This run uses the IHP SG13G2 PDK with a modified .lib file. The gates' delay, capacitance and power values were changed, so the results differ from those of the original IHP SG13G2. The other PDK files (.lef, .gds, wire RC) are unchanged.

[config.mk]
export PLATFORM = ihp-sg13g2
export DESIGN_NAME = cxd2545_cmd_rx
export DESIGN_NICKNAME = d
export VERILOG_FILES = /design/src/rtl/cxd2545_pkg.sv /design/src/rtl/cxd2545_cmd_fifo.sv /design/src/rtl/cxd2545_cmd_rx.sv
export SDC_FILE = /design/constraint.sdc
export NUM_CORES = 1
export LEC_CHECK = 0
export BUFFER_PORTS_ARGS = -buffer_cell sg13g2_buf_4
export CAP_MARGIN = 20
export CORE_MARGIN = 25
export CORE_UTILIZATION = 60
export CTS_CLUSTER_SIZE = 7
export DETAILED_ROUTE_END_ITERATION = 10
export LIB_FILES = /design/modified/sg13g2_stdcell_typ_1p20V_25C.lib
export PLACE_DENSITY = 0.89
export REMOVE_ABC_BUFFERS = 1
export SYNTH_ARGS = -nofsm -noshare
export SYNTH_HDL_FRONTEND = slang
export SYNTH_SLANG_ARGS = --single-unit
[constraint.sdc]
create_clock -name sclk -period 1.63 [get_ports sclk]
set_clock_uncertainty 0.1 [all_clocks]
set_input_delay 0.163 -clock sclk [delete_from_list [all_inputs] [get_ports sclk]]
set_output_delay 0.163 -clock sclk [all_outputs]
set_load 0.01 [all_outputs]
[src/rtl/cxd2545_pkg.sv]
// Shared constants for the CXD2545 command port: SENS mux addresses and
// command nibble codes the soft-CPU firmware decodes.
package cxd2545_pkg;

  localparam int SENS_ADDR_W = 4;

  typedef logic [SENS_ADDR_W-1:0] sens_addr_t;

  // Positions in the 16-bit status vector that SENS selects from.
  localparam sens_addr_t SENS_FZC   = 4'h0;
  localparam sens_addr_t SENS_AS    = 4'h1;
  localparam sens_addr_t SENS_TZC   = 4'h2;
  localparam sens_addr_t SENS_FOK   = 4'h3;
  localparam sens_addr_t SENS_GFS   = 4'hA;
  localparam sens_addr_t SENS_COUNT = 4'hC;
  localparam sens_addr_t SENS_C2PO  = 4'hE;

  // Command address nibble (top four bits of every command word).
  typedef enum logic [3:0] {
    CMD_FOCUS       = 4'h0,
    CMD_TRACKING    = 4'h1,
    CMD_TRACK_MODE  = 4'h2,
    CMD_SELECT      = 4'h3,
    CMD_AUTO_SEQ    = 4'h4,
    CMD_BLIND_BRAKE = 4'h5,
    CMD_KICK_FZ     = 4'h6,
    CMD_MODE        = 4'h8,
    CMD_FUNC        = 4'h9,
    CMD_AUDIO       = 4'hA,
    CMD_TRAVERSE    = 4'hB,
    CMD_SPINDLE     = 4'hE
  } cmd_addr_e;

endpackage

[src/rtl/cxd2545_cmd_fifo.sv]
// Synchronous FIFO with first-word fall-through head. A push while full is
// accepted only when a pop frees the head slot in the same cycle.
module cxd2545_cmd_fifo
  import cxd2545_pkg::*;
#(
  parameter int WIDTH = 8,
  parameter int DEPTH = 4
) (
  input  logic             clk,
  input  logic             reset,
  input  logic             push,
  input  logic [WIDTH-1:0] push_data,
  input  logic             pop,
  output logic [WIDTH-1:0] pop_data,
  output logic             full,
  output logic             empty
);

  localparam int AW = $clog2(DEPTH);

  logic [AW:0]      wr_ptr_q, wr_ptr_d;
  logic [AW:0]      rd_ptr_q, rd_ptr_d;
  logic [WIDTH-1:0] mem_q [DEPTH];
  logic             do_push, do_pop;

  // Extra pointer MSB distinguishes full from empty when the indices match.
  assign empty    = (wr_ptr_q == rd_ptr_q);
  assign full     = (wr_ptr_q[AW] != rd_ptr_q[AW]) &&
                    (wr_ptr_q[AW-1:0] == rd_ptr_q[AW-1:0]);
  assign do_pop   = pop && !empty;
  assign do_push  = push && (!full || do_pop);
  assign pop_data = mem_q[rd_ptr_q[AW-1:0]];

  // Next pointer values.
  always_comb begin
    wr_ptr_d = wr_ptr_q;
    rd_ptr_d = rd_ptr_q;
    if (do_push) wr_ptr_d = wr_ptr_q + 1'b1;
    if (do_pop)  rd_ptr_d = rd_ptr_q + 1'b1;
  end

  // Pointer registers.
  always_ff @(posedge clk) begin
    if (reset) begin
      wr_ptr_q <= '0;
      rd_ptr_q <= '0;
    end else begin
      wr_ptr_q <= wr_ptr_d;
      rd_ptr_q <= rd_ptr_d;
    end
  end

  // Storage write.
  // NOTE: the storage array is deliberately not reset; the pointers alone
  // decide which entries are meaningful, and the top masks the head when empty.
  always_ff @(posedge clk) begin
    if (do_push) mem_q[wr_ptr_q[AW-1:0]] <= push_data;
  end

endmodule

[src/rtl/cxd2545_cmd_rx.sv]
// CXD2545 serial command receiver: synchronises CLK/DATA/XLAT, assembles
// LSB-first commands, queues them for the CPU and drives SENS.
module cxd2545_cmd_rx
  import cxd2545_pkg::*;
#(
  parameter int SYNC_STAGES = 3,
  parameter int MAX_BITS    = 24,
  parameter int FIFO_DEPTH  = 4,
  parameter int LEN_W       = $clog2(MAX_BITS + 1)
) (
  input  logic                sclk,
  input  logic                reset,
  input  logic                clk_in,
  input  logic                data_in,
  input  logic                xlat_in,
  input  logic [15:0]         sens_data,
  output logic                sens,
  output logic [MAX_BITS-1:0] cmd_data,
  output logic [LEN_W-1:0]    cmd_len,
  output logic                cmd_trunc,
  output logic                cmd_valid,
  input  logic                cmd_ready,
  output logic [7:0]          drop_count
);

  localparam int               ENTRY_W  = MAX_BITS + LEN_W + 1;
  localparam logic [LEN_W-1:0] FULL_CNT = LEN_W'(MAX_BITS);

  logic [SYNC_STAGES-1:0] clk_sync_q,  clk_sync_d;
  logic [SYNC_STAGES-1:0] data_sync_q, data_sync_d;
  logic [SYNC_STAGES-1:0] xlat_sync_q, xlat_sync_d;
  logic                   clk_prev_q,  clk_prev_d;
  logic                   xlat_prev_q, xlat_prev_d;
  logic                   clk_s, data_s, xlat_s, clk_rise, xlat_rise;

  logic [MAX_BITS-1:0]    shreg_q, shreg_d;
  logic [LEN_W-1:0]       cnt_q, cnt_d;
  logic                   trunc_q, trunc_d;

  logic                   lat_valid_q, lat_valid_d;
  logic [ENTRY_W-1:0]     lat_entry_q, lat_entry_d;
  sens_addr_t             lat_sel_q, lat_sel_d;
  logic                   lat_sel_ok_q, lat_sel_ok_d;

  sens_addr_t             sens_sel_q, sens_sel_d;
  logic                   sens_q, sens_d;
  logic [7:0]             drop_q, drop_d;

  logic [ENTRY_W-1:0]     head;
  logic                   fifo_full, fifo_empty, pop_fire;

  assign clk_s     = clk_sync_q[SYNC_STAGES-1];
  assign data_s    = data_sync_q[SYNC_STAGES-1];
  assign xlat_s    = xlat_sync_q[SYNC_STAGES-1];
  assign clk_rise  = clk_s & ~clk_prev_q;
  assign xlat_rise = xlat_s & ~xlat_prev_q;

  // Synchroniser chains and edge-detect history.
  always_comb begin
    clk_sync_d  = {clk_sync_q[SYNC_STAGES-2:0],  clk_in};
    data_sync_d = {data_sync_q[SYNC_STAGES-2:0], data_in};
    xlat_sync_d = {xlat_sync_q[SYNC_STAGES-2:0], xlat_in};
    clk_prev_d  = clk_s;
    xlat_prev_d = xlat_s;
  end

  // Shift/count on CLK, then capture on XLAT so a coincident bit is included.
  // NOTE: every variable gets a default at the top so no path leaves it
  // unassigned, which would otherwise infer a latch.
  always_comb begin
    shreg_d      = shreg_q;
    cnt_d        = cnt_q;
    trunc_d      = trunc_q;
    lat_valid_d  = 1'b0;
    lat_entry_d  = lat_entry_q;
    lat_sel_d    = lat_sel_q;
    lat_sel_ok_d = 1'b0;
    if (clk_rise) begin
      shreg_d = {data_s, shreg_q[MAX_BITS-1:1]};
      if (cnt_q == FULL_CNT) trunc_d = 1'b1;
      else                   cnt_d   = cnt_q + 1'b1;
    end
    if (xlat_rise && (cnt_d != '0)) begin
      lat_valid_d  = 1'b1;
      lat_entry_d  = {trunc_d, cnt_d, shreg_d >> (FULL_CNT - cnt_d)};
      // Newest bit sits at the MSB, so the top nibble is the last four bits.
      lat_sel_d    = shreg_d[MAX_BITS-1 -: SENS_ADDR_W];
      lat_sel_ok_d = (cnt_d >= LEN_W'(SENS_ADDR_W));
      shreg_d      = '0;
      cnt_d        = '0;
      trunc_d      = 1'b0;
    end
  end

  assign pop_fire = !fifo_empty && cmd_ready;

  // SENS address update, SENS mux and drop counter.
  always_comb begin
    sens_sel_d = sens_sel_q;
    drop_d     = drop_q;
    if (lat_valid_q && lat_sel_ok_q) sens_sel_d = lat_sel_q;
    sens_d = sens_data[sens_sel_q];
    if (lat_valid_q && fifo_full && !pop_fire && (drop_q != 8'hFF))
      drop_d = drop_q + 8'd1;
  end

  // State registers; CLK/XLAT history resets high so idle-high lines give no edge.
  // NOTE: sequential state uses non-blocking assignment so every flop samples
  // the pre-edge value of its inputs regardless of statement order.
  always_ff @(posedge sclk) begin
    if (reset) begin
      clk_sync_q   <= '1;
      data_sync_q  <= '0;
      xlat_sync_q  <= '1;
      clk_prev_q   <= 1'b1;
      xlat_prev_q  <= 1'b1;
      shreg_q      <= '0;
      cnt_q        <= '0;
      trunc_q      <= 1'b0;
      lat_valid_q  <= 1'b0;
      lat_entry_q  <= '0;
      lat_sel_q    <= '0;
      lat_sel_ok_q <= 1'b0;
      sens_sel_q   <= '0;
      sens_q       <= 1'b0;
      drop_q       <= '0;
    end else begin
      clk_sync_q   <= clk_sync_d;
      data_sync_q  <= data_sync_d;
      xlat_sync_q  <= xlat_sync_d;
      clk_prev_q   <= clk_prev_d;
      xlat_prev_q  <= xlat_prev_d;
      shreg_q      <= shreg_d;
      cnt_q        <= cnt_d;
      trunc_q      <= trunc_d;
      lat_valid_q  <= lat_valid_d;
      lat_entry_q  <= lat_entry_d;
      lat_sel_q    <= lat_sel_d;
      lat_sel_ok_q <= lat_sel_ok_d;
      sens_sel_q   <= sens_sel_d;
      sens_q       <= sens_d;
      drop_q       <= drop_d;
    end
  end

  cxd2545_cmd_fifo #(
    .WIDTH (ENTRY_W),
    .DEPTH (FIFO_DEPTH)
  ) u_fifo (
    .clk       (sclk),
    .reset     (reset),
    .push      (lat_valid_q),
    .push_data (lat_entry_q),
    .pop       (cmd_ready),
    .pop_data  (head),
    .full      (fifo_full),
    .empty     (fifo_empty)
  );

  // Head is masked to zero when empty so unwritten storage never shows.
  assign cmd_valid                      = !fifo_empty;
  assign {cmd_trunc, cmd_len, cmd_data} = fifo_empty ? '0 : head;
  assign sens                           = sens_q;
  assign drop_count                     = drop_q;

endmodule

[ihp-sg13g2_excerpts/config.mk]
# Excerpt of ihp-sg13g2/config.mk
# A value set with ?= is a default, which the design's own settings replace.
export DONT_USE_CELLS += \
sg13g2_lgcp_1 \
sg13g2_sighold \
sg13g2_slgcp_1 \
sg13g2_dfrbp_2
export MIN_ROUTING_LAYER    ?= Metal2
export MAX_ROUTING_LAYER    ?= Metal5
[ihp-sg13g2_excerpts/tech.lef]
# Excerpt of ihp-sg13g2/lef/sg13g2_tech.lef
LAYER Metal1
  TYPE ROUTING ;
  DIRECTION HORIZONTAL ;
  PITCH 0.42 ;
  WIDTH 0.16 ;
END Metal1
LAYER Metal2
  TYPE ROUTING ;
  DIRECTION VERTICAL ;
  PITCH 0.48 ;
  WIDTH 0.20 ;
END Metal2
LAYER Metal3
  TYPE ROUTING ;
  DIRECTION HORIZONTAL ;
  PITCH 0.42 ;
  WIDTH 0.20 ;
END Metal3
LAYER Metal4
  TYPE ROUTING ;
  DIRECTION VERTICAL ;
  PITCH 0.48 ;
  WIDTH 0.20 ;
END Metal4
LAYER Metal5
  TYPE ROUTING ;
  DIRECTION HORIZONTAL ;
  PITCH 0.42 ;
  WIDTH 0.20 ;
END Metal5
# Excerpt of ihp-sg13g2/lef/sg13g2_stdcell.lef
SITE CoreSite
  CLASS CORE ;
  SIZE 0.48 BY 3.78 ;
END CoreSite
[ihp-sg13g2_excerpts/setRC.tcl]
# Excerpt of ihp-sg13g2/setRC.tcl
# kohm/um and pF/um, for estimates until the routed wires are extracted.
set_layer_rc -layer Metal2 -resistance 2.53519E-03 -capacitance 1.69121E-04
set_layer_rc -layer Metal3 -resistance 1.54329E-03 -capacitance 1.82832E-04
set_layer_rc -layer Metal4 -resistance 6.31424E-04 -capacitance 1.66454E-04
set_layer_rc -layer Metal5 -resistance 6.84051E-04 -capacitance 8.57431E-05
set_wire_rc -signal -resistance 2.07259E-03 -capacitance 1.73072E-04
set_wire_rc -clock -resistance 2.48603E-03 -capacitance 1.44812E-04
[ihp-sg13g2_excerpts/modified/cells.lib]
/* modified .lib (not the original values) */
/* Excerpt of the modified library that the flow read. Cells: for some kinds of gate, the type with
   the most instances after synthesis of the first run. It also covers part of the worst setup path
   after layout of the first run. Some of that path's arcs have their delay table, with only the
   index points near the path's slews and loads. Of an arc's conditions, only those that set its
   delay on the path are kept. The other tables are samples, cut to their first index points.
   Everything else is left out. */
/* /design/modified/sg13g2_stdcell_typ_1p20V_25C.lib (modified) */
library (sg13g2_stdcell_typ_1p20V_25C) {
  delay_model : table_lookup;
  capacitive_load_unit (1,pf);
  leakage_power_unit : "1pW";
  time_unit : "1ns";
  voltage_unit : "1V";
  input_threshold_pct_fall : 50;
  input_threshold_pct_rise : 50;
  nom_voltage : 1.2;
  output_threshold_pct_fall : 50;
  output_threshold_pct_rise : 50;
  slew_lower_threshold_pct_fall : 20;
  slew_lower_threshold_pct_rise : 20;
  slew_upper_threshold_pct_fall : 80;
  slew_upper_threshold_pct_rise : 80;
  power_lut_template (POWER_7x7ds1) {
    variable_1 : input_transition_time;
    variable_2 : total_output_net_capacitance;
  }
  lu_table_template (TIMING_DELAY_7x7ds1) {
    variable_1 : input_net_transition;
    variable_2 : total_output_net_capacitance;
  }
  power_lut_template (passive_POWER_7x1ds1) {
    variable_1 : input_transition_time;
  }
  cell (sg13g2_a21oi_1) {
    area : 9.072;
    cell_leakage_power : 91.5816;
    pin (Y) {
      direction : "output";
      function : "!((A1*A2)+B1)";
      timing () {
        related_pin : "B1";
        timing_sense : negative_unate;
        timing_type : combinational;
        when : "(A1 * !A2)";
        cell_fall (TIMING_DELAY_7x7ds1) {
          index_1 ("0.174, 0.3294");
          index_2 ("0.001, 0.0234");
          values ( \
            "0.0456268, 0.127116", \
            "0.0578622, 0.16954" \
          );
        }
      }
    }
    pin (A1) {
      direction : "input";
      capacitance : 0.00343587;
    }
    pin (A2) {
      direction : "input";
      capacitance : 0.00347642;
    }
    pin (B1) {
      direction : "input";
      capacitance : 0.00328125;
    }
  }
  cell (sg13g2_and2_1) {
    area : 9.072;
    cell_leakage_power : 112.84;
    pin (X) {
      direction : "output";
      function : "(A*B)";
      timing () {
        related_pin : "A";
        timing_sense : positive_unate;
        timing_type : combinational;
        cell_rise (TIMING_DELAY_7x7ds1) {
          index_1 ("0.0186, 0.0966");
          index_2 ("0.001, 0.0234, 0.039");
          values ( \
            "0.0676235, 0.137784, 0.182361", \
            "0.100457, 0.17161, 0.216109" \
          );
        }
      }
    }
    pin (A) {
      direction : "input";
      capacitance : 0.00292394;
    }
    pin (B) {
      direction : "input";
      capacitance : 0.00291654;
    }
  }
  cell (sg13g2_buf_1) {
    area : 7.2576;
    cell_leakage_power : 67.2934;
    pin (X) {
      direction : "output";
      function : "A";
      timing () {
        related_pin : "A";
        timing_sense : positive_unate;
        timing_type : combinational;
        cell_rise (TIMING_DELAY_7x7ds1) {
          index_1 ("0.0966, 0.174, 0.3294");
          index_2 ("0.001, 0.0234, 0.039");
          values ( \
            "0.0755066, 0.135797, 0.175516", \
            "0.0944471, 0.155409, 0.195052", \
            "0.120946, 0.184461, 0.224029" \
          );
        }
      }
    }
    pin (A) {
      direction : "input";
      capacitance : 0.00185598;
    }
  }
  cell (sg13g2_dfrbpq_1) {
    area : 48.9888;
    cell_leakage_power : 347.151;
    pin (Q) {
      direction : "output";
      function : "IQ";
      timing () {
        related_pin : "CLK";
        timing_sense : non_unate;
        timing_type : rising_edge;
        cell_rise (TIMING_DELAY_7x7ds1) {
          index_1 ("0.0186, 0.0966, 0.174");
          index_2 ("0.001, 0.0234");
          values ( \
            "0.129739, 0.183891", \
            "0.160923, 0.215553", \
            "0.182228, 0.236757" \
          );
        }
      }
    }
    pin (CLK) {
      direction : "input";
      capacitance : 0.0026312;
      internal_power () {
        rise_power (passive_POWER_7x1ds1) {
          index_1 ("0.0186, 0.0966, 0.174");
          values ( \
            "0.0150236, 0.0144983, 0.0145342" \
          );
        }
      }
    }
    pin (D) {
      direction : "input";
      capacitance : 0.00134864;
    }
    pin (RESET_B) {
      direction : "input";
      capacitance : 0.00483233;
    }
    ff (IQ,IQN) {
      clear : "RESET_B'";
      clocked_on : "CLK";
      next_state : "D";
    }
  }
  cell (sg13g2_inv_1) {
    area : 5.4432;
    cell_leakage_power : 52.9227;
    pin (Y) {
      direction : "output";
      function : "!(A)";
      timing () {
        related_pin : "A";
        timing_sense : negative_unate;
        timing_type : combinational;
        cell_rise (TIMING_DELAY_7x7ds1) {
          index_1 ("0.0186, 0.0966");
          index_2 ("0.001, 0.0234, 0.039");
          values ( \
            "0.0267341, 0.110366, 0.166578", \
            "0.0517834, 0.165593, 0.224045" \
          );
        }
      }
    }
    pin (A) {
      direction : "input";
      capacitance : 0.00246601;
    }
  }
  cell (sg13g2_mux2_1) {
    area : 18.144;
    cell_leakage_power : 125.633;
    pin (X) {
      direction : "output";
      function : "(!S*A0)+(S*A1)";
      timing () {
        related_pin : "A0";
        timing_sense : positive_unate;
        timing_type : combinational;
        cell_rise (TIMING_DELAY_7x7ds1) {
          index_1 ("0.0186, 0.0966, 0.174");
          index_2 ("0.001, 0.0234, 0.039");
          values ( \
            "0.0606548, 0.114873, 0.148953", \
            "0.08792, 0.142394, 0.176548", \
            "0.106474, 0.161633, 0.195897" \
          );
        }
      }
      internal_power () {
        related_pin : "S";
        rise_power (POWER_7x7ds1) {
          index_1 ("0.0186, 0.0966, 0.174");
          index_2 ("0.001, 0.0234");
          values ( \
            "0.0118906, 0.0123892", \
            "0.0117709, 0.0122442", \
            "0.01173, 0.0121106" \
          );
        }
      }
    }
    pin (A0) {
      direction : "input";
      capacitance : 0.00269713;
    }
    pin (A1) {
      direction : "input";
      capacitance : 0.00279807;
    }
    pin (S) {
      direction : "input";
      capacitance : 0.0048988;
    }
  }
  cell (sg13g2_nand2_1) {
    area : 7.2576;
    cell_leakage_power : 56.8719;
    pin (Y) {
      direction : "output";
      function : "!(A*B)";
    }
    pin (A) {
      direction : "input";
      capacitance : 0.0023376;
    }
    pin (B) {
      direction : "input";
      capacitance : 0.00241228;
    }
  }
  cell (sg13g2_nand2b_1) {
    area : 9.072;
    pin (Y) {
      direction : "output";
      function : "!(!A_N*B)";
      timing () {
        related_pin : "B";
        timing_sense : negative_unate;
        timing_type : combinational;
        cell_fall (TIMING_DELAY_7x7ds1) {
          index_1 ("0.0186, 0.0966");
          index_2 ("0.001, 0.0234");
          values ( \
            "0.0480764, 0.168283", \
            "0.0776848, 0.213317" \
          );
        }
      }
    }
    pin (A_N) {
      direction : "input";
      capacitance : 0.00181617;
    }
    pin (B) {
      direction : "input";
      capacitance : 0.00245055;
    }
  }
  cell (sg13g2_nor2_1) {
    area : 7.2576;
    cell_leakage_power : 72.9727;
    pin (Y) {
      direction : "output";
      function : "!(A+B)";
    }
    pin (A) {
      direction : "input";
      capacitance : 0.00270621;
    }
    pin (B) {
      direction : "input";
      capacitance : 0.00259796;
    }
  }
  cell (sg13g2_nor2b_2) {
    area : 12.7008;
    pin (Y) {
      direction : "output";
      function : "!(A+!B_N)";
      timing () {
        related_pin : "B_N";
        timing_sense : positive_unate;
        timing_type : combinational;
        cell_rise (TIMING_DELAY_7x7ds1) {
          index_1 ("0.0186, 0.0966");
          index_2 ("0.001, 0.0468");
          values ( \
            "0.0816996, 0.222541", \
            "0.121247, 0.262212" \
          );
        }
      }
    }
    pin (A) {
      direction : "input";
      capacitance : 0.00504777;
    }
    pin (B_N) {
      direction : "input";
      capacitance : 0.00238562;
    }
  }
  cell (sg13g2_o21ai_1) {
    area : 9.072;
    cell_leakage_power : 69.652;
    pin (Y) {
      direction : "output";
      function : "!((A1+A2)*B1)";
      timing () {
        related_pin : "B1";
        timing_sense : negative_unate;
        timing_type : combinational;
        when : "(!A1 * A2)";
        cell_rise (TIMING_DELAY_7x7ds1) {
          index_1 ("0.0186, 0.0966");
          index_2 ("0.001, 0.0234");
          values ( \
            "0.0204448, 0.0810131", \
            "0.0389938, 0.11486" \
          );
        }
      }
      internal_power () {
        related_pin : "B1";
        rise_power (POWER_7x7ds1) {
          index_1 ("0.0186, 0.0966");
          index_2 ("0.001, 0.0234, 0.039");
          values ( \
            "0.00239933, 0.00312693, 0.00311613", \
            "0.00218205, 0.00279254, 0.00284775" \
          );
        }
      }
    }
    pin (A1) {
      direction : "input";
      capacitance : 0.00316926;
    }
    pin (A2) {
      direction : "input";
      capacitance : 0.00314016;
    }
    pin (B1) {
      direction : "input";
      capacitance : 0.00301705;
    }
  }
  cell (sg13g2_or2_1) {
    area : 9.072;
    cell_leakage_power : 86.1713;
    pin (X) {
      direction : "output";
      function : "(A+B)";
    }
    pin (A) {
      direction : "input";
      capacitance : 0.00281437;
    }
    pin (B) {
      direction : "input";
      capacitance : 0.00261872;
    }
  }
  cell (sg13g2_or4_2) {
    area : 16.3296;
    pin (X) {
      direction : "output";
      function : "(A+B+C+D)";
      timing () {
        related_pin : "C";
        timing_sense : positive_unate;
        timing_type : combinational;
        cell_rise (TIMING_DELAY_7x7ds1) {
          index_1 ("0.0966, 0.174");
          index_2 ("0.001, 0.0468");
          values ( \
            "0.120362, 0.197241", \
            "0.151528, 0.230604" \
          );
        }
      }
    }
    pin (A) {
      direction : "input";
      capacitance : 0.00292743;
    }
    pin (B) {
      direction : "input";
      capacitance : 0.00284445;
    }
    pin (C) {
      direction : "input";
      capacitance : 0.00280839;
    }
    pin (D) {
      direction : "input";
      capacitance : 0.00271099;
    }
  }
  cell (sg13g2_tiehi) {
    area : 7.2576;
    cell_leakage_power : 38.3236;
    pin (L_HI) {
      direction : "output";
      function : "1";
    }
  }
  cell (sg13g2_xor2_1) {
    area : 14.5152;
    cell_leakage_power : 153.398;
    pin (X) {
      direction : "output";
      function : "(A^B)";
      timing () {
        related_pin : "A";
        timing_sense : non_unate;
        timing_type : combinational;
        cell_rise (TIMING_DELAY_7x7ds1) {
          index_1 ("0.0186, 0.0966");
          index_2 ("0.001, 0.0234");
          values ( \
            "0.0534408, 0.173507", \
            "0.079479, 0.203628" \
          );
        }
      }
    }
    pin (A) {
      direction : "input";
      capacitance : 0.00666451;
    }
    pin (B) {
      direction : "input";
      capacitance : 0.00595731;
    }
  }
}
(results with the modified .lib)
# Yosys cells after proc, flatten, opt, wreduce, memory -nomap -nowiden
# Memory sizes are Yosys's and may differ from the RTL's. A register that Yosys moved wholly into a read port is not among the register bits.
# Cells that the tools add are included.
# classes
addsub	5
n_lt_le_gt_ge	2
eq_ne	5
shifts	1
muxes	13
n_bitwise	5
reduce_logical	15
# op_table
cell	count
2-to-1 mux 30 bit	1
2-to-1 mux 24 bit	1
right shift 24 x 5 -> 24 bit	1
2-to-1 mux 5 bit	2
adder 8 x 1 -> 8 bit (second input constant)	1
logical AND 1 bit	8
inequality test 8 bit (second input constant)	1
adder 3 x 1 -> 3 bit (second input constant)	2
2-to-1 mux 1 bit	6
adder 5 x 1 -> 5 bit (second input constant)	1
equality test 5 bit (second input constant)	1
>= comparator 5 x 3 -> 1 bit (second input constant)	1
less-than comparator 4 x 5 -> 1 bit (second input constant)	1
nonzero test 5 bit	1
subtractor 5 bit (first input constant)	1
binary-select mux 1 bit (select 4 bit)	1
2-to-1 mux 2 bit	2
OR reduction 2 bit	2
equality test 3 bit	1
logical NOT 1 bit	3
inverter 1 bit	3
AND 1 bit	2
equality test 2 bit	1
logical OR 1 bit	1
inequality test 1 bit	1
# totals
ff_bits	96
ram_bits	120
inputBits	22
output_inout_bits	40
memories	1
# mem_list
name	depth	word_bits	read_ports	rd_clocked_by_memory_dff	write_ports	line	text
u_fifo.mem_q	4	30	1	1	1	cxd2545_cmd_fifo.sv:23	logic [WIDTH-1:0] mem_q [DEPTH];

# Longest topological paths before layout
# Gate-level depths: netlist of the first run.
# depth
depth_word	7
depth_mapped	12
mapped_depth_nobuf	8

# Modules after synthesis
# From an unflattened synthesis of the first run, not the netlist that was laid out.
# unflattened
cells_unflattened	1040
area_unflattened_um2	21292.4
# modules_own_cells
module	instances	cells_per_inst	area_per_inst_um2
cxd2545_cmd_fifo	1	345	10721.3
cxd2545_cmd_rx	1	695	10571.1

# Worst setup path before layout of the first run
# No wires, ideal clock.
# synth_timing
path_type	flip-flop to flip-flop
from	register cnt_q[4]
to	register lat_entry_q[1]
setup_ns	0.108
arrival_ns	1.297
path_slack_ns	0.125
path_stages_with_launch	12
path_buffers	3
synth_period_minus_slack_ns	1.505
path_cell_list	dfrbpq_1 > buf_16 > nand3b_1 > buf_4 > nor3_2 > or2_1 > buf_8 > a22oi_1 > a221oi_1 > mux2_2 > nand2b_1 > nand3_1
# synth_between
elab_chain_cells	5
word_cells_on_any_way	8
cone_classes	2 x add/sub; 1 x eq/ne; 1 x shift; 2 x mux; 2 x reduce/logical
# synth_lines
item	line	text
start: declaration	cxd2545_cmd_rx.sv:37	logic [LEN_W-1:0] cnt_q, cnt_d;
start signal: assignment	cxd2545_cmd_rx.sv:134	cnt_q <= cnt_d;
adder 5 x 1 -> 5 bit / equality test 5 bit (equally long branches)	cxd2545_cmd_rx.sv:81, cxd2545_cmd_rx.sv:80	
2-to-1 mux 5 bit	cxd2545_cmd_rx.sv:80	if (cnt_q == FULL_CNT) trunc_d = 1'b1;
2-to-1 mux 5 bit (*)	cxd2545_cmd_rx.sv:78	if (clk_rise) begin
subtractor 5 bit / nonzero test 5 bit (equally long branches)	cxd2545_cmd_rx.sv:85, cxd2545_cmd_rx.sv:83	
right shift 24 x 5 -> 24 bit / logical AND 1 bit (equally long branches)	cxd2545_cmd_rx.sv:85, cxd2545_cmd_rx.sv:83	
end signal: assignment	cxd2545_cmd_rx.sv:137	lat_entry_q <= lat_entry_d;
end: declaration	cxd2545_cmd_rx.sv:41	logic [ENTRY_W-1:0] lat_entry_q, lat_entry_d;
# Every way passes the cells marked *; elsewhere a longest branch is shown, timed or not.
# A chain may end at the register's enable or synchronous reset.

# Final worst setup path of the first run
# layout_timing
from	register clk_sync_q[2]
to	register lat_entry_q[13]
# layout_between
elab_chain_cells	4
word_cells_on_any_way	7
cone_classes	1 x add/sub; 1 x shift; 2 x mux; 1 x bitwise; 2 x reduce/logical
# layout_lines
item	line	text
start: declaration	cxd2545_cmd_rx.sv:29	logic [SYNC_STAGES-1:0] clk_sync_q, clk_sync_d;
start signal: assignment	cxd2545_cmd_rx.sv:128	clk_sync_q <= clk_sync_d;
AND 1 bit (*)	cxd2545_cmd_rx.sv:55	assign clk_rise = clk_s & ~clk_prev_q;
2-to-1 mux 5 bit	cxd2545_cmd_rx.sv:78	
subtractor 5 bit / nonzero test 5 bit (equally long branches)	cxd2545_cmd_rx.sv:85, cxd2545_cmd_rx.sv:83	
right shift 24 x 5 -> 24 bit / logical AND 1 bit (equally long branches)	cxd2545_cmd_rx.sv:85, cxd2545_cmd_rx.sv:83	
# Marked as above.

# The excerpt's cells in the synthesized netlist of the first run
# synth_cells_by_type
cell_type	count	total_area_um2
dfrbpq_1	218	10679.6
mux2_1	129	2340.6
nand2_1	83	602.4
buf_1	79	573.4
o21ai_1	67	607.8
nor2_1	65	471.7
a21oi_1	60	544.3
and2_1	37	335.7
inv_1	35	190.5
or2_1	15	136.1
xor2_1	11	159.7
nand2b_1	9	81.6
or4_2	2	32.7
tiehi	1	7.3
types not in the excerpt (26)	197	3582.3
total	1008	20345.5

# Cell delays on the worst setup path of the routed design of the first run
# Loads are pin plus wire capacitance. Wire resistance can move a delay away from a plain table lookup.
# layout_path_start
path_type	flip-flop to flip-flop
launch_clock_arrival_ns	0.2503
# layout_path_arcs
cell_type	arc	edges	wire_delay_in_ns	input_slew_ns	fanout	load_cap_pF	arc_delay_ns
dfrbpq_1	CLK -> Q	rise -> rise	0.0000	0.0222	2	0.0066	0.1447
nor2b_2	B_N -> Y	rise -> rise	0.0001	0.0309	4	0.0226	0.1541
or4_2	C -> X	rise -> rise	0.0003	0.1135	1	0.0034	0.1313
nand4_1	B -> Y	rise -> fall	0.0000	0.0274	1	0.0032	0.1160
buf_2	A -> X	fall -> fall	0.0000	0.1043	3	0.0151	0.1083
nor3_2	A -> Y	fall -> rise	0.0002	0.0340	5	0.0225	0.1777
buf_1	A -> X	rise -> rise	0.0005	0.1794	1	0.0055	0.1077
nand2b_1	B -> Y	rise -> fall	0.0001	0.0342	1	0.0044	0.0725
buf_2	A -> X	fall -> fall	0.0000	0.0516	8	0.0453	0.1236
nor3_1	C -> Y	fall -> rise	0.0006	0.0747	1	0.0109	0.1696
a21oi_1	B1 -> Y	rise -> fall	0.0002	0.1790	1	0.0092	0.0760
o21ai_1	B1 -> Y	fall -> rise	0.0002	0.0656	1	0.0033	0.0387
# layout_path_end
arrival_ns	1.6727
t_required_ns	1.6752
path_slack_ns	0.0024

(results with the modified .lib)
==> results of run 1 <==
==> worst paths after layout <==
| path | from | end | slack [ns] |
|---|---|---|---|
| worst min-delay path | cmd_ready | flop | 0.08 |
| worst max-delay path | clk_sync_q[2] | lat_entry_q[13] | 0.002 |
| worst max register to register | clk_sync_q[2] | lat_entry_q[13] | 0.002 |
| worst min register to register | data_sync_q[1] | data_sync_q[2] | 0.12 |
==> power by group <==
group	internal, mW	switching [mW]	total (mW)
Combinational	0.182	0.181	0.362
Clock	3.18	1.51	4.69
Sequential	9.92	0.0210	9.95
Total	13.3	1.71	15.0
==> worst reg2reg max path, stage by stage (launching register included) <==
cell	delay [ns]
dfrbpq_1	0.14
nor2b_2	0.15
or4_2	0.13
nand4_1	0.12
buf_2	0.11
nor3_2	0.18
buf_1	0.11
nand2b_1	0.07
buf_2	0.12
nor3_1	0.17
a21oi_1	0.08
o21ai_1	0.04
==> final cells by class <==
| type | count | area (um2) | share of cell area, % |
|---|---|---|---|
| multi-input cells | 645 | 8439 | 33.78 |
| flip-flops and latches | 218 | 10680 | 42.76 |
| inverters | 39 | 223.2 | 0.8933 |
| clock buffers | 42 | 1709 | 6.841 |
| clock inverters | 1 | 5.443 | 0.02179 |
| tie cells | 218 | 1582 | 6.333 |
| repair buffers | 229 | 2342 | 9.376 |
==> per-layer routing <==
layer / up-vias / share of wire, %
Metal5: - / 0.043
Metal4: 4 / 6.4
Metal3: 382 / 40
Metal2: 3914 / 54
Metal1: 4292 / -
==> kinds of logic (layout without fill, tap and decap cells) <==
family	Yosys count	count (layout)	synth area share (%)
other	1	218	0.03567
muxes	174	174	19.84
DFF	218	218	52.49
AOI/OAI and AO/OA	172	172	8.279
xor gates and xnor gates	20	20	1.427
and+or+nand+nor	279	279	11.65
buffers and inverters	144	311	6.278
==> sequential cells by signal, indices dropped and copies added (netlist names), 3 cells and up, named ones only <==
| register | flops |
|---|---|
| u_fifo.mem_q | 120 |
| clk_sync_q | 3 |
| u_fifo.wr_ptr_q | 3 |
| lat_entry_q | 30 |
| drop_count | 8 |
| shreg_q | 24 |
| xlat_sync_q | 3 |
| u_fifo.rd_ptr_q | 3 |
| lat_sel_q | 4 |
| sens_sel_q | 4 |
| data_sync_q | 3 |
| cnt_q | 5 |
==> through the flow <==
step | total power, mW | util [%] | area [um2]
final | 15.00 | 75.09 | 24980
after global routing | 15.25 | 75.09 | 24980
after CTS | 14.97 | 73.91 | 24590
after detailed placement | 10.33 | 68.53 | 22800
after global placement | 10.32 | 68.53 | 22800
after floorplan | 10.23 | - | 20870
==> cell usage after synthesis, types with 2 or more instances <==
master    instances  area (um2)
inv_2             3       21.77
a21o_1            4       50.80
nor3_2            3       48.99
inv_1            35       190.5
mux2_1          129        2341
nand3_1          19       172.4
a22oi_1          31       336.3
dfrbpq_1        218       10680
nand4_1          10       108.9
nand2b_1          9       81.65
nor2_1           65       471.7
nor2b_1          13       117.9
xor2_1           11       159.7
xnor2_1           9       130.6
and2_1           37       335.7
or3_1             3       38.10
or2_2             2       21.77
or2_1            15       136.1
buf_16            2       90.72
nand3b_1          5       63.50
or4_2             2       32.66
buf_4             5       72.58
nand2_1          83       602.4
a21oi_1          60       544.3
buf_8            10       235.9
nor3_1            7       63.50
buf_1            79       573.4
a221oi_1         10       145.2
mux4_1           44        1677
o21ai_1          67       607.8
buf_2             9       81.65
==> layout by cell type (no fill, tap or decap), types with 4 or more instances in the layout <==
cell	n
tiehi	218
dfrbpq_1	217
mux2_1	129
buf_1	110
nand2_1	83
o21ai_1	67
buf_4	64
nor2_1	63
a21oi_1	57
buf_2	45
mux4_1	44
and2_1	37
inv_1	36
buf_16	33
a22oi_1	31
nand3_1	19
buf_8	15
or2_1	14
xor2_1	11
nand4_1	10
nor2b_1	10
a221oi_1	10
xnor2_1	9
nand2b_1	8
nand3b_1	5
nor3_2	5
nor3_1	5
a21o_1	4
dlygate4sd3_1	4
==> timing repair <==
action                                 in CTS  in global routing
hold buffers                                4                  0
setup buffers                               1                 26
setup endpoints to repair                  27                109
pin swaps                                   2                 19
endpoints found under the hold margin       5                  0
gates resized for setup                     1                 46
==> impl_metrics.prom, run 1 <==
# TYPE chip_impl_metric gauge
chip_impl_metric{name="portbufs",unit=""} 61
chip_impl_metric{name="clockBufferDepth",unit=""} 3
chip_impl_metric{name="antenna_left",unit=""} 0
chip_impl_metric{name="dieArea",unit="um2"} 54830
chip_impl_metric{name="global_route_wire_length_before_repair",unit="um"} 58850
chip_impl_metric{name="final_critical_path_setup_slack",unit="ns"} 0.002431
chip_impl_metric{name="worst_skew_pair.late_latency",unit="ns"} 0.25
chip_impl_info{name="tritoncts",value="built"} 1
chip_impl_metric{name="grt_max_degree",unit=""} 9
chip_impl_metric{name="hold_ws",unit="ns"} 0.07982
chip_impl_metric{name="setup-violations-final",unit=""} 0
chip_impl_metric{name="core",unit="um2"} 33270
chip_impl_metric{name="grt_util_all_layers",unit="%"} 9.127
chip_impl_info{name="critical_path.slowest_cell",value="nor3_2"} 1
chip_impl_metric{name="dp_hpwl",unit="um"} 27250
chip_impl_metric{name="vdd_ir_drop_max",unit="mV"} 14.58
chip_impl_metric{name="post_synth_instance_area",unit="um2"} 20350
chip_impl_metric{name="cts_buffers",unit=""} 41
chip_impl_info{name="critical_path.startpoint_type",value="flop"} 1
chip_impl_metric{name="tns",unit="ns"} 0
chip_impl_info{name="worst_path_dominant_cell_family",value="simple AND/OR/NAND/NOR gates"} 1
chip_impl_metric{name="clkSlewWorstSetupHoldPaths",unit="ns"} 0.02
chip_impl_metric{name="routed-wl-metal4",unit="um"} 2505
chip_impl_metric{name="drv_fanout",unit=""} 0
chip_impl_metric{name="fp-row-count",unit=""} 48
chip_impl_metric{name="yosys_register_bits",unit=""} 218
chip_impl_info{name="cp-end-kind",value="flop"} 1
chip_impl_info{name="status",value="finished clean"} 1
chip_impl_metric{name="antenna_violations_before_repair",unit=""} 0
chip_impl_info{name="critical_path_s_most_frequent_cell",value="buf_2"} 1
chip_impl_metric{name="synth.avg_cell_area",unit="um2"} 20.19
chip_impl_metric{name="final-hold-violation-count",unit=""} 0
chip_impl_metric{name="synthesis.instances",unit=""} 1008
chip_impl_metric{name="worstPathBufferInverterCount",unit=""} 3
chip_impl_metric{name="dr_vias",unit=""} 8592
chip_impl_metric{name="max_slew.worst_pin.slew",unit="ns"} 0.3088
chip_impl_metric{name="crit_path_max_fanout",unit=""} 8
chip_impl_metric{name="fp.dieW",unit="um"} 234.2
chip_impl_metric{name="place.detailed.instances",unit=""} 1318
chip_impl_metric{name="globalRouteOverflowTotal",unit=""} 0
chip_impl_metric{name="worst_slew_margin_rel",unit="%"} 87.69
chip_impl_metric{name="max_freq",unit="MHz"} 614.4
chip_impl_metric{name="tap_cells",unit=""} 0
chip_impl_metric{name="wl_metal2",unit="um"} 21000
chip_impl_metric{name="wl_per_cell",unit="um"} 28.08
chip_impl_info{name="postSynth.topFlopCell",value="dfrbpq_1"} 1
chip_impl_metric{name="htreeDepth",unit=""} 3
chip_impl_metric{name="use_metal2",unit="%"} 24.31
chip_impl_metric{name="boundaryPins",unit=""} 62
chip_impl_metric{name="die_y",unit="um"} 234.2
chip_impl_info{name="ctsRootBufferMaster",value="buf_8"} 1
chip_impl_metric{name="post-place-ws",unit="ns"} 0.03344
chip_impl_info{name="hold_path_class",value="primary input to flop"} 1
chip_impl_metric{name="cp.required",unit="ns"} 1.68
chip_impl_metric{name="crit_cells",unit=""} 11
chip_impl_metric{name="worst-endpoint-arrival",unit="ns"} 1.67
chip_impl_metric{name="cts.sinks",unit=""} 218
chip_impl_metric{name="layout_cell_share_with_drive_strength_beyond_1",unit="%"} 13.29
chip_impl_metric{name="n_fill_cell",unit=""} 1242
chip_impl_metric{name="cap_viol_max_count",unit=""} 0
chip_impl_info{name="critical_path.cell_chain",value="nor2b_2 > or4_2 > nand4_1 > buf_2 > nor3_2 > buf_1 > nand2b_1 > buf_2 > nor3_1 > a21oi_1 > o21ai_1"} 1
chip_impl_metric{name="syn_to_final_growth",unit="%"} 22.78
chip_impl_metric{name="period_minus_slack",unit="ns"} 1.628
chip_impl_metric{name="layout.nets",unit=""} 1414
chip_impl_info{name="timing_worst_setup_path_type",value="flop to flop"} 1
chip_impl_metric{name="cp_slowest_stage_delay",unit="ns"} 0.18
chip_impl_metric{name="final_cell_count_without_fillers",unit=""} 1392
chip_impl_metric{name="drc_errors",unit=""} 0
chip_impl_metric{name="synth-seq-area-share",unit="%"} 52.49
chip_impl_metric{name="initial_core_utilization",unit="%"} 61.16
chip_impl_metric{name="viasPerCell",unit=""} 6.172
chip_impl_metric{name="drt_first_iter_violations",unit=""} 675
chip_impl_metric{name="post-route-period-util",unit="%"} 99.85
chip_impl_metric{name="hold-path-cell-count",unit=""} 4
chip_impl_metric{name="drtPass1Iterations",unit=""} 4
chip_impl_metric{name="metal4_usage",unit="%"} 0.3824
chip_impl_metric{name="power.leakage",unit="nW"} 471.6
chip_impl_metric{name="detail_route.wirelength",unit="um"} 39090
chip_impl_metric{name="final-max-slew-violation-count",unit=""} 0
chip_impl_metric{name="use_metal3",unit="%"} 13.08
chip_impl_metric{name="powerDensity",unit="nW/um2"} 600.3
chip_impl_metric{name="first_global_vias",unit=""} 8530
chip_impl_metric{name="metal3_wl",unit="um"} 15560
chip_impl_metric{name="ys_warn_count",unit=""} 1
chip_impl_metric{name="synth_cell_types",unit=""} 40
chip_impl_metric{name="gpl.final_weighted_congestion",unit=""} 0.5265
chip_impl_metric{name="antennaDiodeCount",unit=""} 0
chip_impl_info{name="grt.busiest_layer",value="Metal2"} 1
chip_impl_metric{name="r2r.worst_path.cells",unit=""} 11
No activity file was read; power rests on OpenSTA's default activity.
==> run 2, diff against run 1 <==
RECOVER_POWER = 25   (was not set)
(results with the modified .lib)
==> impl_metrics.prom, run 2 (synthesized netlist as in run 1, its figures left out) <==
# TYPE chip_impl_metric gauge
chip_impl_info{name="critical_path.startpoint_type",value="flop"} 1
chip_impl_metric{name="first_global_vias",unit=""} 8530
chip_impl_metric{name="multiInputGateArea",unit="um2"} 8439
chip_impl_metric{name="seq_cell_area",unit="um2"} 10680
chip_impl_metric{name="drv_fanout",unit=""} 0
chip_impl_info{name="most_common_library_cell_in_the_layout_ignoring_fill_and_taps",value="tiehi"} 1
chip_impl_metric{name="detail_route.wirelength",unit="um"} 39120
chip_impl_metric{name="placed_cell_area",unit="um2"} 22800
chip_impl_info{name="cp-end-kind",value="flop"} 1
chip_impl_metric{name="setup.reg_to_reg.worst_slack",unit="ns"} -0.01
chip_impl_metric{name="use_metal3",unit="%"} 13.08
chip_impl_metric{name="antenna_violations_before_repair",unit=""} 0
chip_impl_metric{name="total_power",unit="mW"} 14.99
chip_impl_info{name="ctsRootBufferMaster",value="buf_8"} 1
chip_impl_metric{name="die_y",unit="um"} 234.2
chip_impl_info{name="timing_worst_setup_path_type",value="flop to flop"} 1
chip_impl_metric{name="cap_viol_max_count",unit=""} 0
chip_impl_metric{name="final_util",unit="%"} 74.85
chip_impl_metric{name="gpl.final_weighted_congestion",unit=""} 0.5265
chip_impl_metric{name="layout_cell_share_with_drive_strength_beyond_1",unit="%"} 12.28
chip_impl_metric{name="use_metal2",unit="%"} 24.31
chip_impl_metric{name="final_critical_path_setup_slack",unit="ns"} -0.01400
chip_impl_metric{name="antennaDiodeCount",unit=""} 0
chip_impl_metric{name="max_freq",unit="MHz"} 608.3
chip_impl_metric{name="layout.nets",unit=""} 1414
chip_impl_metric{name="dr_vias",unit=""} 8580
chip_impl_metric{name="fp.dieW",unit="um"} 234.2
chip_impl_metric{name="worst_slew_margin_rel",unit="%"} 87.44
chip_impl_metric{name="clkSlewWorstSetupHoldPaths",unit="ns"} 0.02
chip_impl_metric{name="cts_buffers",unit=""} 41
chip_impl_metric{name="power.leakage",unit="nW"} 472.7
chip_impl_metric{name="tap_cells",unit=""} 0
chip_impl_metric{name="wl_per_cell",unit="um"} 28.10
chip_impl_metric{name="n_fill_cell",unit=""} 1251
chip_impl_metric{name="metal4_usage",unit="%"} 0.3824
chip_impl_metric{name="powerDensity",unit="nW/um2"} 602.1
chip_impl_metric{name="cts.sinks",unit=""} 218
chip_impl_metric{name="worst-endpoint-arrival",unit="ns"} 1.69
chip_impl_metric{name="layout.cell_area.non_filler",unit="um2"} 24900
chip_impl_metric{name="vdd_ir_drop_max",unit="mV"} 15.26
chip_impl_metric{name="viasPerCell",unit=""} 6.164
chip_impl_metric{name="clockBufferDepth",unit=""} 3
chip_impl_metric{name="dieArea",unit="um2"} 54830
chip_impl_metric{name="final-hold-violation-count",unit=""} 0
chip_impl_metric{name="fp-row-count",unit=""} 48
chip_impl_metric{name="post-place-ws",unit="ns"} 0.03344
chip_impl_metric{name="antenna_left",unit=""} 0
chip_impl_metric{name="globalRouteOverflowTotal",unit=""} 0
chip_impl_metric{name="portbufs",unit=""} 61
chip_impl_info{name="grt.busiest_layer",value="Metal2"} 1
chip_impl_metric{name="dp_hpwl",unit="um"} 27250
chip_impl_info{name="status",value="finished with violations"} 1
chip_impl_metric{name="max_slew.worst_pin.slew",unit="ns"} 0.3149
chip_impl_metric{name="post-route-period-util",unit="%"} 100.9
chip_impl_metric{name="crit_path_max_fanout",unit=""} 8
chip_impl_info{name="hold_path_class",value="primary input to flop"} 1
chip_impl_info{name="violations_in_the_final_reports",value="negative setup slack"} 1
chip_impl_metric{name="period_minus_slack",unit="ns"} 1.644
chip_impl_metric{name="final-max-slew-violation-count",unit=""} 0
chip_impl_metric{name="cp.required",unit="ns"} 1.67
chip_impl_metric{name="boundaryPins",unit=""} 62
chip_impl_metric{name="drt_first_iter_violations",unit=""} 715
chip_impl_metric{name="core",unit="um2"} 33270
chip_impl_metric{name="drc_errors",unit=""} 0
chip_impl_metric{name="initial_core_utilization",unit="%"} 61.16
chip_impl_metric{name="syn_to_final_growth",unit="%"} 22.39
chip_impl_metric{name="grt_max_degree",unit=""} 9
chip_impl_metric{name="setup-violations-final",unit=""} 1
chip_impl_metric{name="htreeDepth",unit=""} 3
chip_impl_info{name="layout.cells.most_common_list",value="218 x tiehi, 217 x dfrbpq_1, 129 x mux2_1"} 1
chip_impl_metric{name="global_route_wire_length_before_repair",unit="um"} 58850
chip_impl_metric{name="grt_util_all_layers",unit="%"} 9.127
chip_impl_metric{name="drtPass1Iterations",unit=""} 4
chip_impl_metric{name="worst_skew_pair.late_latency",unit="ns"} 0.25
chip_impl_metric{name="max_reg_flops",unit=""} 120
chip_impl_info{name="tritoncts",value="built"} 1
==> run 2: area by class of cell <==
| type | count | area share (%) |
|---|---|---|
| multi-input combinational | 645 | 33.89 |
| clock inverter | 1 | 0.02186 |
| clock buffer | 42 | 6.863 |
| sequential | 218 | 42.89 |
| inverter | 39 | 0.8962 |
| tie | 218 | 6.353 |
| timing repair buffer | 229 | 9.086 |
==> run 2: worst paths after layout <==
path / from / cells past startpoint / to
worst max-delay path: clk_sync_q[2] / 11 / lat_entry_q[13]
worst min-delay path: cmd_ready / 4 / flop
worst max register to register: clk_sync_q[2] / 11 / lat_entry_q[13]
worst min register to register: data_sync_q[1] / 1 / data_sync_q[2]
==> run 2: power breakdown <==
part	switching [mW]	internal, mW
clock	1.51	3.18
combinational	0.181	0.180
sequential	0.0210	9.92
==> run 2: stage by stage <==
stage | setup TNS [ns] | cells | hold slack [ns]
after CTS | 0 | 1366 | 0.06468
after global placement | 0 | 1318 | 0.1166
final | -0.01400 | 1392 | 0.07927
after floorplan | -177.68 | 1120 | 0.1060
after global routing | -0.4955 | 1392 | 0.04823
after detailed placement | 0 | 1318 | 0.1186
==> run 2: timing repair <==
action,4_1_cts,5_1_grt
cloned,0,0
endpoints found under the hold margin,5,0
setup endpoints to repair,27,109
setup buffers,1,26
hold buffers,4,0
gates resized for setup,1,46
pin swaps,2,19
==> run 2: layer usage <==
metal	vias up	wire, um	part of all wire [%]
Metal1	4290	-	-
Metal2	3923	21200	54
Metal3	363	15530	40
Metal4	4	2348	6.0
Metal5	-	40	0.10
==> run 2: worst max-delay path, stage by stage, from the launching register on <==
cell,delay [ns]
dfrbpq_1,0.14
nor2b_2,0.15
or4_2,0.13
nand4_1,0.12
buf_1,0.11
nor3_2,0.19
buf_1,0.11
nand2b_1,0.08
buf_2,0.13
nor3_1,0.17
a21oi_1,0.07
o21ai_1,0.04
==> run 3, diff against run 2 <==
CTS_BUF_LIST = sg13g2_buf_4 sg13g2_buf_8   (was not set)
(results with the modified .lib)
==> impl_metrics.prom, run 3 (synthesized netlist as in run 1, its figures left out) <==
# TYPE chip_impl_metric gauge
chip_impl_metric{name="n_fill_cell",unit=""} 1389
chip_impl_metric{name="grt_max_degree",unit=""} 9
chip_impl_metric{name="viasPerCell",unit=""} 5.972
chip_impl_info{name="timing.critical_path.from",value="clk_sync_q[2]"} 1
chip_impl_metric{name="initial_core_utilization",unit="%"} 61.16
chip_impl_metric{name="drc_errors",unit=""} 0
chip_impl_metric{name="total_power",unit="mW"} 13.32
chip_impl_metric{name="core",unit="um2"} 33270
chip_impl_metric{name="cap_viol_max_count",unit=""} 0
chip_impl_metric{name="gpl.final_weighted_congestion",unit=""} 0.5265
chip_impl_metric{name="global_route_wire_length_before_repair",unit="um"} 56280
chip_impl_metric{name="layout.cell_area.non_filler",unit="um2"} 24110
chip_impl_metric{name="detail_route.wirelength",unit="um"} 36470
chip_impl_metric{name="setup.reg_to_reg.worst_slack",unit="ns"} 0.05
chip_impl_metric{name="final-max-slew-violation-count",unit=""} 0
chip_impl_metric{name="drtPass1Iterations",unit=""} 5
chip_impl_metric{name="final_critical_path_setup_slack",unit="ns"} 0.04754
chip_impl_info{name="top_layer_in_use",value="Metal4"} 1
chip_impl_metric{name="first_global_vias",unit=""} 8400
chip_impl_metric{name="fp.dieW",unit="um"} 234.2
chip_impl_metric{name="drt_first_iter_violations",unit=""} 593
chip_impl_metric{name="worst_skew_pair.late_latency",unit="ns"} 0.24
chip_impl_metric{name="powerDensity",unit="nW/um2"} 552.4
chip_impl_metric{name="globalRouteOverflowTotal",unit=""} 0
chip_impl_info{name="timing_worst_setup_path_type",value="flop to flop"} 1
chip_impl_metric{name="seq_cell_area",unit="um2"} 10680
chip_impl_metric{name="wl_per_cell",unit="um"} 26.18
chip_impl_metric{name="setup-violations-final",unit=""} 0
chip_impl_metric{name="vdd_ir_drop_max",unit="mV"} 7.707
chip_impl_metric{name="post-place-ws",unit="ns"} 0.03344
chip_impl_metric{name="layout.nets",unit=""} 1415
chip_impl_metric{name="routed-wl-metal4",unit="um"} 1442
chip_impl_metric{name="metal3_wl",unit="um"} 15310
chip_impl_metric{name="worst-endpoint-arrival",unit="ns"} 1.62
chip_impl_metric{name="drv_fanout",unit=""} 0
chip_impl_metric{name="clockBufferDepth",unit=""} 3
chip_impl_metric{name="period_minus_slack",unit="ns"} 1.582
chip_impl_metric{name="boundaryPins",unit=""} 62
chip_impl_metric{name="antenna_violations_before_repair",unit=""} 0
chip_impl_metric{name="dieArea",unit="um2"} 54830
chip_impl_info{name="most_common_library_cell_in_the_layout_ignoring_fill_and_taps",value="tiehi"} 1
chip_impl_info{name="cp-end-kind",value="flop"} 1
chip_impl_info{name="hold_path_class",value="primary input to flop"} 1
chip_impl_metric{name="antennaDiodeCount",unit=""} 0
chip_impl_metric{name="wl_metal2",unit="um"} 19720
chip_impl_info{name="critical_path.reg2reg.startpoint",value="clk_sync_q[2]"} 1
chip_impl_metric{name="htreeDepth",unit=""} 3
chip_impl_metric{name="cts.sinks",unit=""} 218
chip_impl_metric{name="dr_vias",unit=""} 8319
chip_impl_metric{name="crit_path_max_fanout",unit=""} 7
chip_impl_metric{name="grt_util_all_layers",unit="%"} 8.626
chip_impl_metric{name="dp_hpwl",unit="um"} 27250
chip_impl_metric{name="max_reg_flops",unit=""} 120
chip_impl_info{name="hold_path_startpoint",value="cmd_ready"} 1
chip_impl_metric{name="cp.required",unit="ns"} 1.67
chip_impl_info{name="layout.cells.most_common_list",value="218 x tiehi, 217 x dfrbpq_1, 129 x mux2_1"} 1
chip_impl_metric{name="die_y",unit="um"} 234.2
chip_impl_metric{name="hold_ws",unit="ns"} 0.09696
chip_impl_metric{name="antenna_left",unit=""} 0
chip_impl_metric{name="power.leakage",unit="nW"} 478.4
chip_impl_metric{name="final_util",unit="%"} 72.47
chip_impl_metric{name="layout_cell_share_with_drive_strength_beyond_1",unit="%"} 11.99
chip_impl_metric{name="max_slew.worst_pin.slew",unit="ns"} 0.3114
chip_impl_metric{name="final-hold-violation-count",unit=""} 0
chip_impl_metric{name="multiInputGateArea",unit="um2"} 8424
chip_impl_info{name="grt_setup_unrepaired",value="yes"} 1
chip_impl_info{name="critical_path.startpoint_type",value="flop"} 1
chip_impl_metric{name="cts_buffers",unit=""} 41
chip_impl_metric{name="tap_cells",unit=""} 0
chip_impl_metric{name="worst_slew_margin_rel",unit="%"} 87.58
chip_impl_info{name="ctsRootBufferMaster",value="buf_8"} 1
chip_impl_metric{name="placed_cell_area",unit="um2"} 22800
chip_impl_metric{name="syn_to_final_growth",unit="%"} 18.49
chip_impl_metric{name="max_freq",unit="MHz"} 631.9
chip_impl_metric{name="fp-row-count",unit=""} 48
chip_impl_metric{name="post-route-period-util",unit="%"} 97.08
chip_impl_info{name="status",value="finished clean"} 1
chip_impl_info{name="tritoncts",value="built"} 1
chip_impl_metric{name="portbufs",unit=""} 61
chip_impl_metric{name="clkSlewWorstSetupHoldPaths",unit="ns"} 0.03
## run 3: final cells by class
| cell class | count | share of cell area (%) |
|---|---|---|
| clock buffer | 41 | 4.011 |
| clock inverter | 2 | 0.06773 |
| sequential | 218 | 44.30 |
| tie | 218 | 6.562 |
| inverter | 39 | 0.9256 |
| multi-input combinational | 645 | 34.94 |
| timing repair buffer | 230 | 9.189 |
## run 3: timing repair
item                                    4_1_cts  5_1_grt
gates resized for setup                       0       37
pin swaps                                     1       18
setup buffers                                 1       28
hold buffers                                  4        0
endpoints found under the hold margin         4        0
endpoints found under the setup margin        3       87
## run 3: through the flow
stage | instances | setup TNS (ns)
after CTS | 1366 | 0
after floorplan | 1120 | -177.68
after detailed placement | 1318 | 0
after global routing | 1393 | -0.5236
after global placement | 1318 | 0
final | 1393 | 0
## run 3: critical path, cell delays in order (launching register included)
cell and delay (ns):
dfrbpq_1 0.15, nor2b_2 0.14, buf_2 0.10, buf_8 0.07, buf_4 0.09, o21ai_1 0.06
buf_1 0.08, o21ai_1 0.09, a221oi_1 0.08, buf_2 0.09, a221oi_1 0.19, mux2_1 0.12
nor2b_1 0.04, a21o_1 0.08
## run 3: per-layer routing
metal / track usage [%] / vias up
Metal5: 0 / -
Metal2: 22.26 / 3752
Metal1: - / 4305
Metal4: 0.1992 / 0
Metal3: 13.05 / 262
## run 3: where the power goes
part | total, mW | switching, mW | internal [mW]
Clock | 3.04 | 1.27 | 1.77
Sequential | 9.93 | 0.0194 | 9.91
Combinational | 0.348 | 0.173 | 0.174
## run 3: worst paths after layout
| check | to | cells past startpoint |
|---|---|---|
| hold reg to reg | data_sync_q[2] | 1 |
| setup reg to reg | lat_entry_q[10] | 13 |
| hold / removal | flop | 4 |
| setup / recovery | lat_entry_q[10] | 13 |
